### config.mk
export PLATFORM = asap7
export DESIGN_NAME = mem_arbiter
export DESIGN_NICKNAME = d
export VERILOG_FILES = /design/src/rtl/mem_arbiter.sv
export SDC_FILE = /design/constraint.sdc
export NUM_CORES = 1
export LEC_CHECK = 0
export BUFFER_PORTS_ARGS = -buffer_cell BUFx2_ASAP7_75t_R
export CORE_ASPECT_RATIO = 2
export CORE_MARGIN = 1
export CORE_UTILIZATION = 45
export CORNER = BC
export CTS_CLUSTER_DIAMETER = 15
export DETAILED_ROUTE_END_ITERATION = 10
export GPL_TIMING_DRIVEN = 0
export PLACE_DENSITY = 0.84
export REMOVE_ABC_BUFFERS = 1
export SYNTH_ARGS = -nofsm -noshare
export SYNTH_HDL_FRONTEND = slang
export SYNTH_SLANG_ARGS = --single-unit
export TNS_END_PERCENT = 1
### constraint.sdc
# times in ps, capacitances in fF
create_clock -name clk -period 151 [get_ports clk]
set_input_delay 15.1 -clock clk [delete_from_list [all_inputs] [get_ports clk]]
set_output_delay 15.1 -clock clk [all_outputs]
set_load 1 [all_outputs]
### src/rtl/mem_arbiter.sv
// Fetch/data arbiter in front of a single-port, synchronous-write memory; one access per three cycles.
// Define ARB_STATS_EN to add saturating per-port grant counters (if_grant_cnt, dm_grant_cnt).
module mem_arbiter #(
    parameter int ADDR_WIDTH = 8,
    parameter int DATA_WIDTH = 16,
    parameter int MAX_BURST  = 4
) (
    input  logic                  clk,
    input  logic                  reset,
    input  logic                  if_req,
    input  logic [ADDR_WIDTH-1:0] if_addr,
    output logic                  if_ack,
    output logic [DATA_WIDTH-1:0] if_rdata,
    input  logic                  dm_req,
    input  logic                  dm_we,
    input  logic [ADDR_WIDTH-1:0] dm_addr,
    input  logic [DATA_WIDTH-1:0] dm_wdata,
    output logic                  dm_ack,
    output logic [DATA_WIDTH-1:0] dm_rdata,
    output logic [ADDR_WIDTH-1:0] mem_address,
    output logic [DATA_WIDTH-1:0] mem_write_data,
    output logic                  mem_write_enable,
    input  logic [DATA_WIDTH-1:0] mem_read_data,
`ifdef ARB_STATS_EN
    output logic [15:0]           if_grant_cnt,
    output logic [15:0]           dm_grant_cnt,
`endif
    output logic                  busy
);

    // state  | meaning
    // IDLE   | sample requests, pick a winner, latch its command
    // ACCESS | memory cycle; store strobes write enable, reads are captured
    // RESP   | one-cycle ack to the owner; requests ignored
    typedef enum logic [1:0] {S_IDLE, S_ACCESS, S_RESP} state_t;
    typedef enum logic [1:0] {OWN_NONE, OWN_IF, OWN_DM} owner_t;

    localparam logic [3:0] BURST_MAX = 4'(MAX_BURST);

    state_t     state;
    owner_t     owner;
    logic [3:0] burst_cnt;
    logic       dm_win;
    logic       if_win;

    // Data port wins unless fetch has already waited through a full burst.
    assign dm_win = dm_req && (!if_req || (burst_cnt < BURST_MAX));
    assign if_win = if_req && !dm_win;

    always_ff @(posedge clk) begin
        if (reset) begin
            state            <= S_IDLE;
            owner            <= OWN_NONE;
            burst_cnt        <= '0;
            if_ack           <= 1'b0;
            dm_ack           <= 1'b0;
            if_rdata         <= '0;
            dm_rdata         <= '0;
            mem_address      <= '0;
            mem_write_data   <= '0;
            mem_write_enable <= 1'b0;
            busy             <= 1'b0;
        end else begin
            if_ack <= 1'b0;
            dm_ack <= 1'b0;
            case (state)
                S_IDLE: begin
                    mem_write_enable <= 1'b0;
                    if (dm_win) begin
                        mem_address      <= dm_addr;
                        mem_write_data   <= dm_wdata;
                        mem_write_enable <= dm_we;
                        owner            <= OWN_DM;
                        state            <= S_ACCESS;
                        busy             <= 1'b1;
                        if (!if_req)
                            burst_cnt <= '0;
                        else if (burst_cnt != BURST_MAX)
                            burst_cnt <= burst_cnt + 4'd1;
                    end else if (if_win) begin
                        mem_address <= if_addr;
                        owner       <= OWN_IF;
                        state       <= S_ACCESS;
                        busy        <= 1'b1;
                        burst_cnt   <= '0;
                    end
                end
                S_ACCESS: begin
                    mem_write_enable <= 1'b0;
                    state            <= S_RESP;
                    if (owner == OWN_IF) begin
                        if_rdata <= mem_read_data;
                        if_ack   <= 1'b1;
                    end else if (owner == OWN_DM) begin
                        // write enable is still high here only for a store
                        if (!mem_write_enable)
                            dm_rdata <= mem_read_data;
                        dm_ack <= 1'b1;
                    end
                end
                S_RESP: begin
                    mem_write_enable <= 1'b0;
                    state            <= S_IDLE;
                    owner            <= OWN_NONE;
                    busy             <= 1'b0;
                end
                default: begin
                    state <= S_IDLE;
                    owner <= OWN_NONE;
                    busy  <= 1'b0;
                end
            endcase
        end
    end

`ifdef ARB_STATS_EN
    always_ff @(posedge clk) begin
        if (reset) begin
            if_grant_cnt <= '0;
            dm_grant_cnt <= '0;
        end else if (state == S_IDLE) begin
            if (dm_win && (dm_grant_cnt != 16'hFFFF))
                dm_grant_cnt <= dm_grant_cnt + 16'd1;
            else if (if_win && (if_grant_cnt != 16'hFFFF))
                if_grant_cnt <= if_grant_cnt + 16'd1;
        end
    end
`endif

endmodule

# Word level (Yosys, flattened, before mapping)
# Cells that the tools add are included.
totals:
  regBits: 68
  in_bits: 53
op_classes:
  n_eq_ne: 7
  magnitude_cmp: 1
  n_mux: 18
  bitwise: 3
  addsub: 1
  reduce_logical: 17
ops:
  columns: ["op", "n"]
  rows:
  - ["$mux 4", 4]
  - ["$mux 8", 2]
  - ["$pmux 2 s2", 2]
  - ["$reduce_and 2->1", 4]
  - ["$mux 2", 3]
  - ["$mux 1", 5]
  - ["$add 4x1->4 const B", 1]
  - ["$eq 2x1->1 const B", 2]
  - ["$eq 2x2->1 const B", 2]
  - ["$lt 4x3->1 const B", 1]
  - ["$ne 4x3->1 const B", 1]
  - ["$pmux 1 s2", 2]
  - ["$reduce_and 4->1", 1]
  - ["$reduce_bool 2->1", 2]
  - ["$reduce_or 2->1", 2]
  - ["$ne 3x2->1 const B", 1]
  - ["$ne 3x3->1 const B", 1]
  - ["$not 1->1", 3]
  - ["$reduce_and 3->1", 1]
  - ["$reduce_or 3->1", 1]
  - ["$logic_and 1x1->1", 2]
  - ["$logic_not 1->1", 2]
  - ["$logic_not 2->1", 1]
  - ["$logic_or 1x1->1", 1]

# Depth between registers and ports, before layout
# Gate-level depths: netlist (run 1).
depth:
  depth_word: 8
  depth_mapped: 6
  ltp_nobuf: 4

# Worst setup path after synthesis (run 1)
# Ideal clock, no wire load.
synth_path:
  path_type: "register to register"
  startpoint: "register state[1]"
  endpoint: "register dm_rdata[11]"
  t_arrival_ps: 149.9
  path_slack_ps: -14.1
  stages_incl_launch_ff: 7
  required_ps: 135.8
  cell_sequence: "DFFHQNx1 > INVx2 > OR5x1 > BUFx6f > BUFx6f > NAND2x1 > OA211x2"
synth_via:
  elab_chain_len: 2
synth_lines:
  columns: ["item", "line", "source"]
  rows:
  - ["start: declaration", "40", "state_t state;"]
  - ["start signal: assignment", "52", "state <= S_IDLE;"]
  - ["start signal: assignment", "74", "state <= S_ACCESS;"]
  - ["start signal: assignment", "83", "state <= S_ACCESS;"]
  - ["$eq 2x1->1", "66", "case (state)"]
  - ["$reduce_and 4->1 (no source line)", null, null]
  - ["end signal: assignment", "97", "dm_rdata <= mem_read_data;"]
  - ["end: declaration", "19", "output logic [DATA_WIDTH-1:0] dm_rdata,"]
# Every way passes these cells.
# A chain may end at the register's enable or synchronous reset.

# Worst setup path after layout (run 1)
layout_path:
  startpoint: "register state[0]"
  endpoint: "register dm_rdata[4]"
# The elaborated chain is that of the path after synthesis.

==> results of run 1 <==
final cells by class:
class / instances / area (sq um)
Clock buffer: 14 / 1.28
Clock inverter: 2 / 0.146
Fill cell: 417 / 29.2
Inverter: 69 / 3.08
Multi-Input combinational cell: 165 / 17.2
Sequential cell: 67 / 19.6
Tap cell: 98 / 2.86
Timing Repair Buffer: 209 / 15.9
flip-flops by register name (all words and copies together) (netlist names):
signal / count
dm_rdata: 16
if_rdata: 16
mem_write_data: 16
mem_address: 8
burst_cnt: 3
owner: 2
state: 2
busy: 1
dm_ack: 1
if_ack: 1
mem_write_enable: 1
where the power goes:
group / total [uW] / internal, uW / switching [uW]
clock: 424 / 191 / 233
combinational: 338 / 196 / 142
sequential: 756 / 728 / 27.9
total: 1520 / 1110 / 403
synth_stat cells, drive strengths merged:
cell and n:
AO21 10, AND4 2, AND3 2, AO211 1, OAI21 2, DFFHQN 67, AND2 12, OA21 20
AOI221 1, OR4 2, OR3 3, NAND2 50, OR5 1, OA211 48, BUF 22, AOI211 1
INV 69, AOI21 2, AO32 1, NOR2 3
worst max-delay path by stage:
stage / startpoint / end / cells past startpoint
6_report: state[0] / dm_rdata[4] / 5
5_1_grt: state[0] / dm_rdata[6] / 5
3_5_place_dp: state[1] / dm_rdata[13] / 3
2_1_floorplan: state[1] / dm_rdata[0] / 3
3_3_place_gp: state[1] / dm_rdata[14] / 3
4_1_cts: owner[0] / dm_rdata[11] / 4
through the flow:
stage	instances	util (%)	setup WS (ps)	power, uW	TNS (ps)
final	624	67.3	-14.8	1520	-352
after global routing	624	67.3	-16.9	1560	-500
after CTS	595	64.1	-19.3	1490	-680
after detailed placement	507	56.0	-88.3	1040	-4595
after global placement	507	56.0	-85.6	1040	-4543
after floorplan	297	-	-62.4	945	-2447
layer usage:
layer	wire, microns	up-vias	global-route usage (%)
M2	324	1861	16.1
M7	0	-	0
M3	569	259	19.1
M1	-	1442	-
M5	64	0	4.31
M4	107	64	4.08
M6	0	0	0
cells by family after synthesis:
group,Yosys count,synth area share [%]
AO/OA/AOI/OAI,86,23.5
AND/OR/NAND/NOR,75,16.1
flip-flops,67,47.2
buffers and inverters,91,13.2
critical path: stages (launching register included):
cell      delay [ps]
DFFHQNx2          46
BUFx6f            17
OR5x2             42
BUFx6f            20
NAND2x1            9
OA211x2           20
what timing repair did:
item / CTS / global route
endpoints found under the setup margin: 63 / 58
pin swaps: 4 / 6
cloned: 3 / 1
hold endpoints to repair: 61 / 26
gates resized for setup: 8 / 3
setup buffers: 6 / 10
hold buffers: 63 / 18
==> out/qor.csv, run 1 <==
metric,value,unit
status,"finished, violations left",
failing checks,setup timing,
Worst Path Arrival,203,ps
Worst setup EP type,flop,
Synth warnings,1,
input/output buffers,112,
DR pass1 iterations,4,
H-Tree Level Count,3,
WL per Instance,1.71,microns
"Setup violations, final",46,
number of nets in the layout,574,
clock latency on the worst-skew pair,46,ps
die area,137,sq um
vias per cell,5.81,
unrepaired setup endpoints after global routing,yes,
total power per unit cell area,25300,nW/um^2
IO Pins,113,
die height,15.6,microns
Leak,0.0369,uW
Final Skew,2.98,ps
crit path launch type,flop,
Root Buffer,BUFx4,
crit path time final,166,ps
Antenna Nets Post-Route,0,
Peak Freq,6030,MHz
largest net degree at the start of global routing,62,
placer's final routability congestion estimate,0.522,
Min Hold Slack,2.19,ps
Worst-Margin Slew,137,ps
Slew HR,57.1,%
ratio of cells with drive above 1 in the final layout,61.2,%
first-pass GRT wire length,1540,microns
# rows,49,
Final Hold Viols,0,
Placed Area,50.0,sq um
Yosys cell types,25,
Worst Path Required,189,ps
worst hold-check path type,primary input to flop,
leading area contributor after synthesis,DFFHQNx1,
GRT overflow,0,
final setup margin,-14.8,ps
beginning of the worst register-to-register path,state[0],
Worst Reg-to-Reg Cells,5,
hold path cells,3,
Post-route DRC,0,
"Max FO, Critical Path",8,
CTS tree,done,
die width,8.78,microns
hold path endpoint,if_rdata[1],
number of global-route vias before repair,3363,
TritonCTS buffer count,9,
Reg2Reg Setup Slack,-15,ps
max cap viols,0,
ant diodes,0,
cell count after synthesis,319,
Max Slew Vio Count,0,
Synth Register Bits,67,
Max VDD drop,6910,uV
Mapped Area,41.3,sq um
post-route cell area,60.1,sq um
DR iter-0 viols,45,
period utilization,110,%
Reg-to-Reg End,dm_rdata[4],
most frequent cells in the layout,"199 x BUFx2, 65 x INVx1, 65 x DFFHQNx1, 48 x NAND2x1, 48 x OA211x2",
Total GRT Usage,8.94,%
Post-DP HPWL,613,microns
"commonest non-fill, non-tap cell in the layout",BUFx2,
worst setup path class,flop to flop,
Worst Hold Launch,mem_read_data[1],
Area Overhead vs Synth,45.3,%
clock slew at reported path FFs,17,ps
Initial Util,46.3,%
Synth area leaders,"DFFHQNx1 47%, OA211x2 14%, NAND2x1 11%",
CTS Buffer Depth,2,
clock sinks,67,
post-synthesis sequential area ratio,47.2,%
Post-Route WL,1070,microns
core region area,89.3,sq um
Yosys top cell area share,47.2,%
Synth Area per Inst,0.130,sq um
DR vias,3626,
No activity file was read; power rests on OpenSTA's default activity.
==> inputs of run 2 (changes only) <==
--- a/config.mk
+++ b/config.mk
@@ -7,7 +7,7 @@
 export LEC_CHECK = 0
 export BUFFER_PORTS_ARGS = -buffer_cell BUFx2_ASAP7_75t_R
 export CORE_ASPECT_RATIO = 2
-export CORE_MARGIN = 1
+export CORE_MARGIN = 1.5
 export CORE_UTILIZATION = 45
 export CORNER = BC
 export CTS_CLUSTER_DIAMETER = 15
==> run 2 against run 1 <==
The run still ends with setup timing unresolved. Sequential cell count unchanged. Wire length up 5.3%. Clock skew up 0.17 ps. Largest cell class unchanged. Power up 18%. Core utilization up 0.85 points. Sequential power about the same. Final cell count down 0.48%.
==> out/qor.csv, run 2 (synthesis results as in run 1) <==
metric,value,unit
status,"finished, violations left",
failing checks,setup timing,
WL per Instance,1.81,microns
core region area,89.3,sq um
post-route cell area,60.9,sq um
DR pass1 iterations,4,
"Max FO, Critical Path",6,
worst hold-check path type,primary input to flop,
CP max stage cell,DFFHQNx2,
Total GRT Usage,8.22,%
vias per cell,5.80,
Worst Path Required,190,ps
clock slew at reported path FFs,17,ps
input/output buffers,112,
first-pass GRT wire length,1720,microns
DR vias,3602,
H-Tree Level Count,3,
max cap viols,0,
CP Launch Point,state[1],
"critical path, cell by cell",INVx2 -> OR5x2 -> BUFx6f -> NAND2x1 -> OA211x2,
WL M4,120,microns
Top delay family on crit path,simple AND/OR/NAND/NOR gates,
crit path time final,167,ps
"commonest non-fill, non-tap cell in the layout",BUFx2,
Max VDD drop,9200,uV
ratio of cells with drive above 1 in the final layout,61.0,%
Max Slew Vio Count,0,
die height,16.6,microns
most frequent cells in the layout,"194 x BUFx2, 65 x DFFHQNx1, 64 x INVx1, 49 x NAND2x1, 48 x OA211x2",
top flop regs,"dm_rdata: 16 flops, if_rdata: 16 flops, mem_write_data: 16 flops",
beginning of the worst register-to-register path,state[1],
Post-route DRC,0,
IO Pins,113,
M3 wire len,607,microns
Levels on crit path,5,
clock latency on the worst-skew pair,47,ps
Slew HR,56.7,%
M3 usage,18.2,%
worst setup path class,flop to flop,
final setup margin,-16.0,ps
Root Buffer,BUFx4,
period utilization,111,%
# rows,49,
ant diodes,0,
worst setup path endpoint,dm_rdata[6],
CTS Buffer Depth,2,
Final Skew,3.16,ps
GR Layer Usage M4,3.73,%
unrepaired setup endpoints after global routing,yes,
Reg2Reg Setup Slack,-16,ps
Final Util,68.1,%
Worst Reg-to-Reg Cells,5,
Final Hold Viols,0,
clock sinks,67,
CP max stage delay,50,ps
TritonCTS buffer count,9,
WP buf/inv,2,
Post-Route WL,1120,microns
gr busiest metal,M3,
M2 Use GR,14.0,%
number of global-route vias before repair,3535,
"Setup violations, final",57,
DR iter-0 viols,53,
Final Power,1800,uW
hold path cells,3,
Worst setup EP type,flop,
GRT overflow,0,
Peak Freq,5990,MHz
Antenna Nets Post-Route,0,
Leak,0.0376,uW
Worst Path Arrival,206,ps
largest net degree at the start of global routing,62,
Reg-to-Reg End,dm_rdata[6],
pre-CTS WS,-88.5,ps
wire length on M2,335,microns
die area,162,sq um
number of nets in the layout,572,
die width,9.78,microns
placer's final routability congestion estimate,0.533,
Initial Util,46.3,%
Area Overhead vs Synth,47.2,%
total power per unit cell area,29600,nW/um^2
Worst-Margin Slew,139,ps
CTS tree,done,
Placed Area,50.0,sq um
Post-DP HPWL,703,microns
crit path launch type,flop,
==> run 2: worst reg2reg max path, stage by stage (launching register included) <==
cell	delay [ps]
DFFHQNx2	50
INVx2	12
OR5x2	46
BUFx6f	21
NAND2x1	11
OA211x2	21
==> run 2: cell type report <==
class | count | area (sq um)
multi-input combinational | 165 | 17.2
clock buffer | 15 | 2.61
fill | 419 | 28.4
sequential | 67 | 19.6
timing repair buffer | 207 | 15.5
inverter | 69 | 3.09
tap | 98 | 2.86
==> run 2: per-layer routing <==
layer / part of all wire, % / up-vias
M2: 30 / 1825
M5: 5.3 / 0
M1: - / 1437
M3: 54 / 264
M4: 11 / 76
M7: 0 / -
M6: 0 / 0
==> run 2: report_power, final <==
group | internal, uW | switching [uW] | leakage (uW)
Clock | 466 | 242 | 0.00237
Combinational | 191 | 140 | 0.0242
Sequential | 728 | 30.2 | 0.0110
Total | 1390 | 413 | 0.0376
==> run 2: how the worst min path moves through the flow <==
stage	start	end
6_report	mem_read_data[9]	dm_rdata[9]
5_1_grt	mem_read_data[9]	dm_rdata[9]
2_1_floorplan	reset	burst_cnt[1]
3_3_place_gp	reset	burst_cnt[1]
3_5_place_dp	reset	burst_cnt[1]
4_1_cts	dm_wdata[6]	mem_write_data[6]
==> run 2: per-stage QoR <==
step | std cells | hold WS [ps] | TNS [ps]
3_3_place_gp | 507 | 27.0 | -4486
5_1_grt | 621 | 0.0200 | -754
2_1_floorplan | 297 | 9.83 | -2447
6_report | 621 | 2.21 | -547
3_5_place_dp | 507 | 27.0 | -4707
4_1_cts | 602 | 0.0144 | -744
==> run 2: what timing repair did <==
| action | 4_1_cts | 5_1_grt |
|---|---|---|
| setup buffers | 8 | 4 |
| resized for setup | 8 | 5 |
| cloned | 3 | 2 |
| pin swaps | 4 | 13 |
| hold endpoints to repair | 61 | 20 |
| hold buffers | 69 | 13 |
| endpoints found under the setup margin | 63 | 59 |
==> inputs of run 3 (changes only) <==
--- a/config.mk
+++ b/config.mk
@@ -6,7 +6,7 @@
 export NUM_CORES = 1
 export LEC_CHECK = 0
 export BUFFER_PORTS_ARGS = -buffer_cell BUFx2_ASAP7_75t_R
-export CORE_ASPECT_RATIO = 2
+export CORE_ASPECT_RATIO = 1.1
 export CORE_MARGIN = 1.5
 export CORE_UTILIZATION = 45
 export CORNER = BC
==> run 3 against run 2 <==
Critical endpoint is now dm_rdata[4]. Count of clock-buffer cells in the layout shrank 3. Final cell count decreased by 4.5%. Critical path depth is the same. The run still ends with setup timing unresolved. Worst hold slack got worse by 0.096 ps. Largest cell class unchanged. Sequential share of layout area up 0.84 points.
==> out/qor.csv, run 3 (synthesis results as in run 1) <==
metric,value,unit
"Setup violations, final",58,
number of nets in the layout,569,
CP Launch Point,owner[0],
Final Util,66.9,%
fill count,432,
CTS Buffer Depth,2,
Initial Util,46.6,%
Post-Route WL,1050,microns
number of global-route vias before repair,3550,
Min Hold Slack,2.11,ps
clock sinks,67,
status,"finished, violations left",
GRT overflow,0,
crit path time final,167,ps
Max Slew Vio Count,0,
worst setup path endpoint,dm_rdata[4],
Final Skew,3.93,ps
beginning of the worst register-to-register path,owner[0],
Post-route DRC,0,
"commonest non-fill, non-tap cell in the layout",BUFx2,
crit path launch type,flop,
DR vias,3524,
WL M4,85,microns
Worst-Margin Slew,132,ps
Slew HR,58.9,%
WL per Instance,1.77,microns
Final Hold Viols,0,
Peak Freq,6000,MHz
unrepaired setup endpoints after global routing,yes,
Worst Path Required,189,ps
"critical path, cell by cell",INVx1 -> OR5x2 -> BUFx12f -> NAND2x1 -> OA211x2,
Antenna Nets Post-Route,0,
most frequent cells in the layout,"207 x BUFx2, 66 x INVx1, 65 x DFFHQNx1, 50 x NAND2x1, 48 x OA211x2",
total power per unit cell area,28300,nW/um^2
period utilization,110,%
Area Overhead vs Synth,43.4,%
Worst setup EP type,flop,
Total GRT Usage,8.14,%
# rows,36,
input/output buffers,112,
wire length on M2,363,microns
post-route cell area,59.3,sq um
worst hold-check path type,primary input to flop,
die width,12.1,microns
die height,13.1,microns
Placed Area,49.2,sq um
CP max stage cell,DFFHQNx1,
die area,158,sq um
M3 wire len,499,microns
CP max stage delay,50,ps
DR pass1 iterations,4,
ratio of cells with drive above 1 in the final layout,60.3,%
failing checks,setup timing,
ant diodes,0,
first-pass GRT wire length,1660,microns
IO Pins,113,
max cap viols,0,
Root Buffer,BUFx2,
placer's final routability congestion estimate,0.518,
Reg-to-Reg End,dm_rdata[4],
Post-DP HPWL,625,microns
Layout Cells excl Fill,593,
top flop regs,"dm_rdata: 16 flops, if_rdata: 16 flops, mem_write_data: 16 flops",
Reg2Reg Setup Slack,-16,ps
Worst Path Arrival,205,ps
FF+latch area,19.6,sq um
TritonCTS buffer count,9,
DR iter-0 viols,88,
Inst Count DP,481,
clock latency on the worst-skew pair,46,ps
vias per cell,5.94,
final setup margin,-15.7,ps
Max VDD drop,9950,uV
area of the multi-input gates,16.9,sq um
worst setup path class,flop to flop,
CTS tree,done,
Worst Reg-to-Reg Cells,5,
largest net degree at the start of global routing,62,
clock slew at reported path FFs,28,ps
H-Tree Level Count,3,
"Max FO, Critical Path",16,
Leak,0.0368,uW
core region area,88.7,sq um
==> run 3: how the worst min path moves through the flow <==
stage	to	cells after the start	slack, ps	startpoint
final	busy	4	2	dm_req
after CTS	mem_write_enable	4	0.6	dm_we
after global placement	burst_cnt[1]	2	27	reset
after floorplan	burst_cnt[1]	1	10	reset
after detailed placement	burst_cnt[1]	2	27	reset
after global routing	mem_write_enable	4	0.2	dm_we
==> run 3: final cells by class <==
| type | instances | area share [%] |
|---|---|---|
| timing repair buffer | 205 | 26.2 |
| clock inverter | 4 | 0.688 |
| sequential | 67 | 33.0 |
| inverter | 69 | 5.16 |
| clock buffer | 12 | 2.97 |
| tap | 72 | 3.54 |
| multi-input combinational | 164 | 28.5 |
==> run 3: critical path, delay by kind of cell (launching register included) <==
family	cells	cell delay, ps
AO/OA/AOI/OAI	1	20
AND/OR/NAND/NOR	2	51
buffers and inverters	2	30
flip-flops	1	50
==> run 3: layer usage <==
layer	GRT usage [%]	vias to the layer above	share of wire [%]
M2	15.6	1793	35
M7	0	-	0
M1	-	1429	-
M5	5.12	0	9.4
M3	16.7	216	48
M4	2.47	86	8.1
M6	0	0	0
==> run 3: where the power goes <==
| group | total, uW | internal [uW] | switching, uW |
|---|---|---|---|
| Clock | 603 | 323 | 280 |
| Sequential | 754 | 725 | 28.7 |
| Combinational | 325 | 188 | 136 |
==> run 3: through the flow <==
stage	power (uW)	TNS (ps)	setup slack (ps)
2_1_floorplan	945	-2447	-62.4
3_3_place_gp	1040	-4431	-81.4
4_1_cts	1680	-713	-17.7
5_1_grt	1730	-733	-17.8
6_report	1680	-560	-15.7
3_5_place_dp	1040	-4497	-83.5
==> run 3: repair_timing <==
| action | 4_1_cts | 5_1_grt |
|---|---|---|
| setup buffers | 4 | 3 |
| gates cloned | 3 | 0 |
| hold buffers | 86 | 0 |
| endpoints found under the setup margin | 63 | 58 |
| hold endpoints to repair | 61 | 0 |
| pin swaps | 3 | 1 |
| gates resized for setup | 10 | 0 |
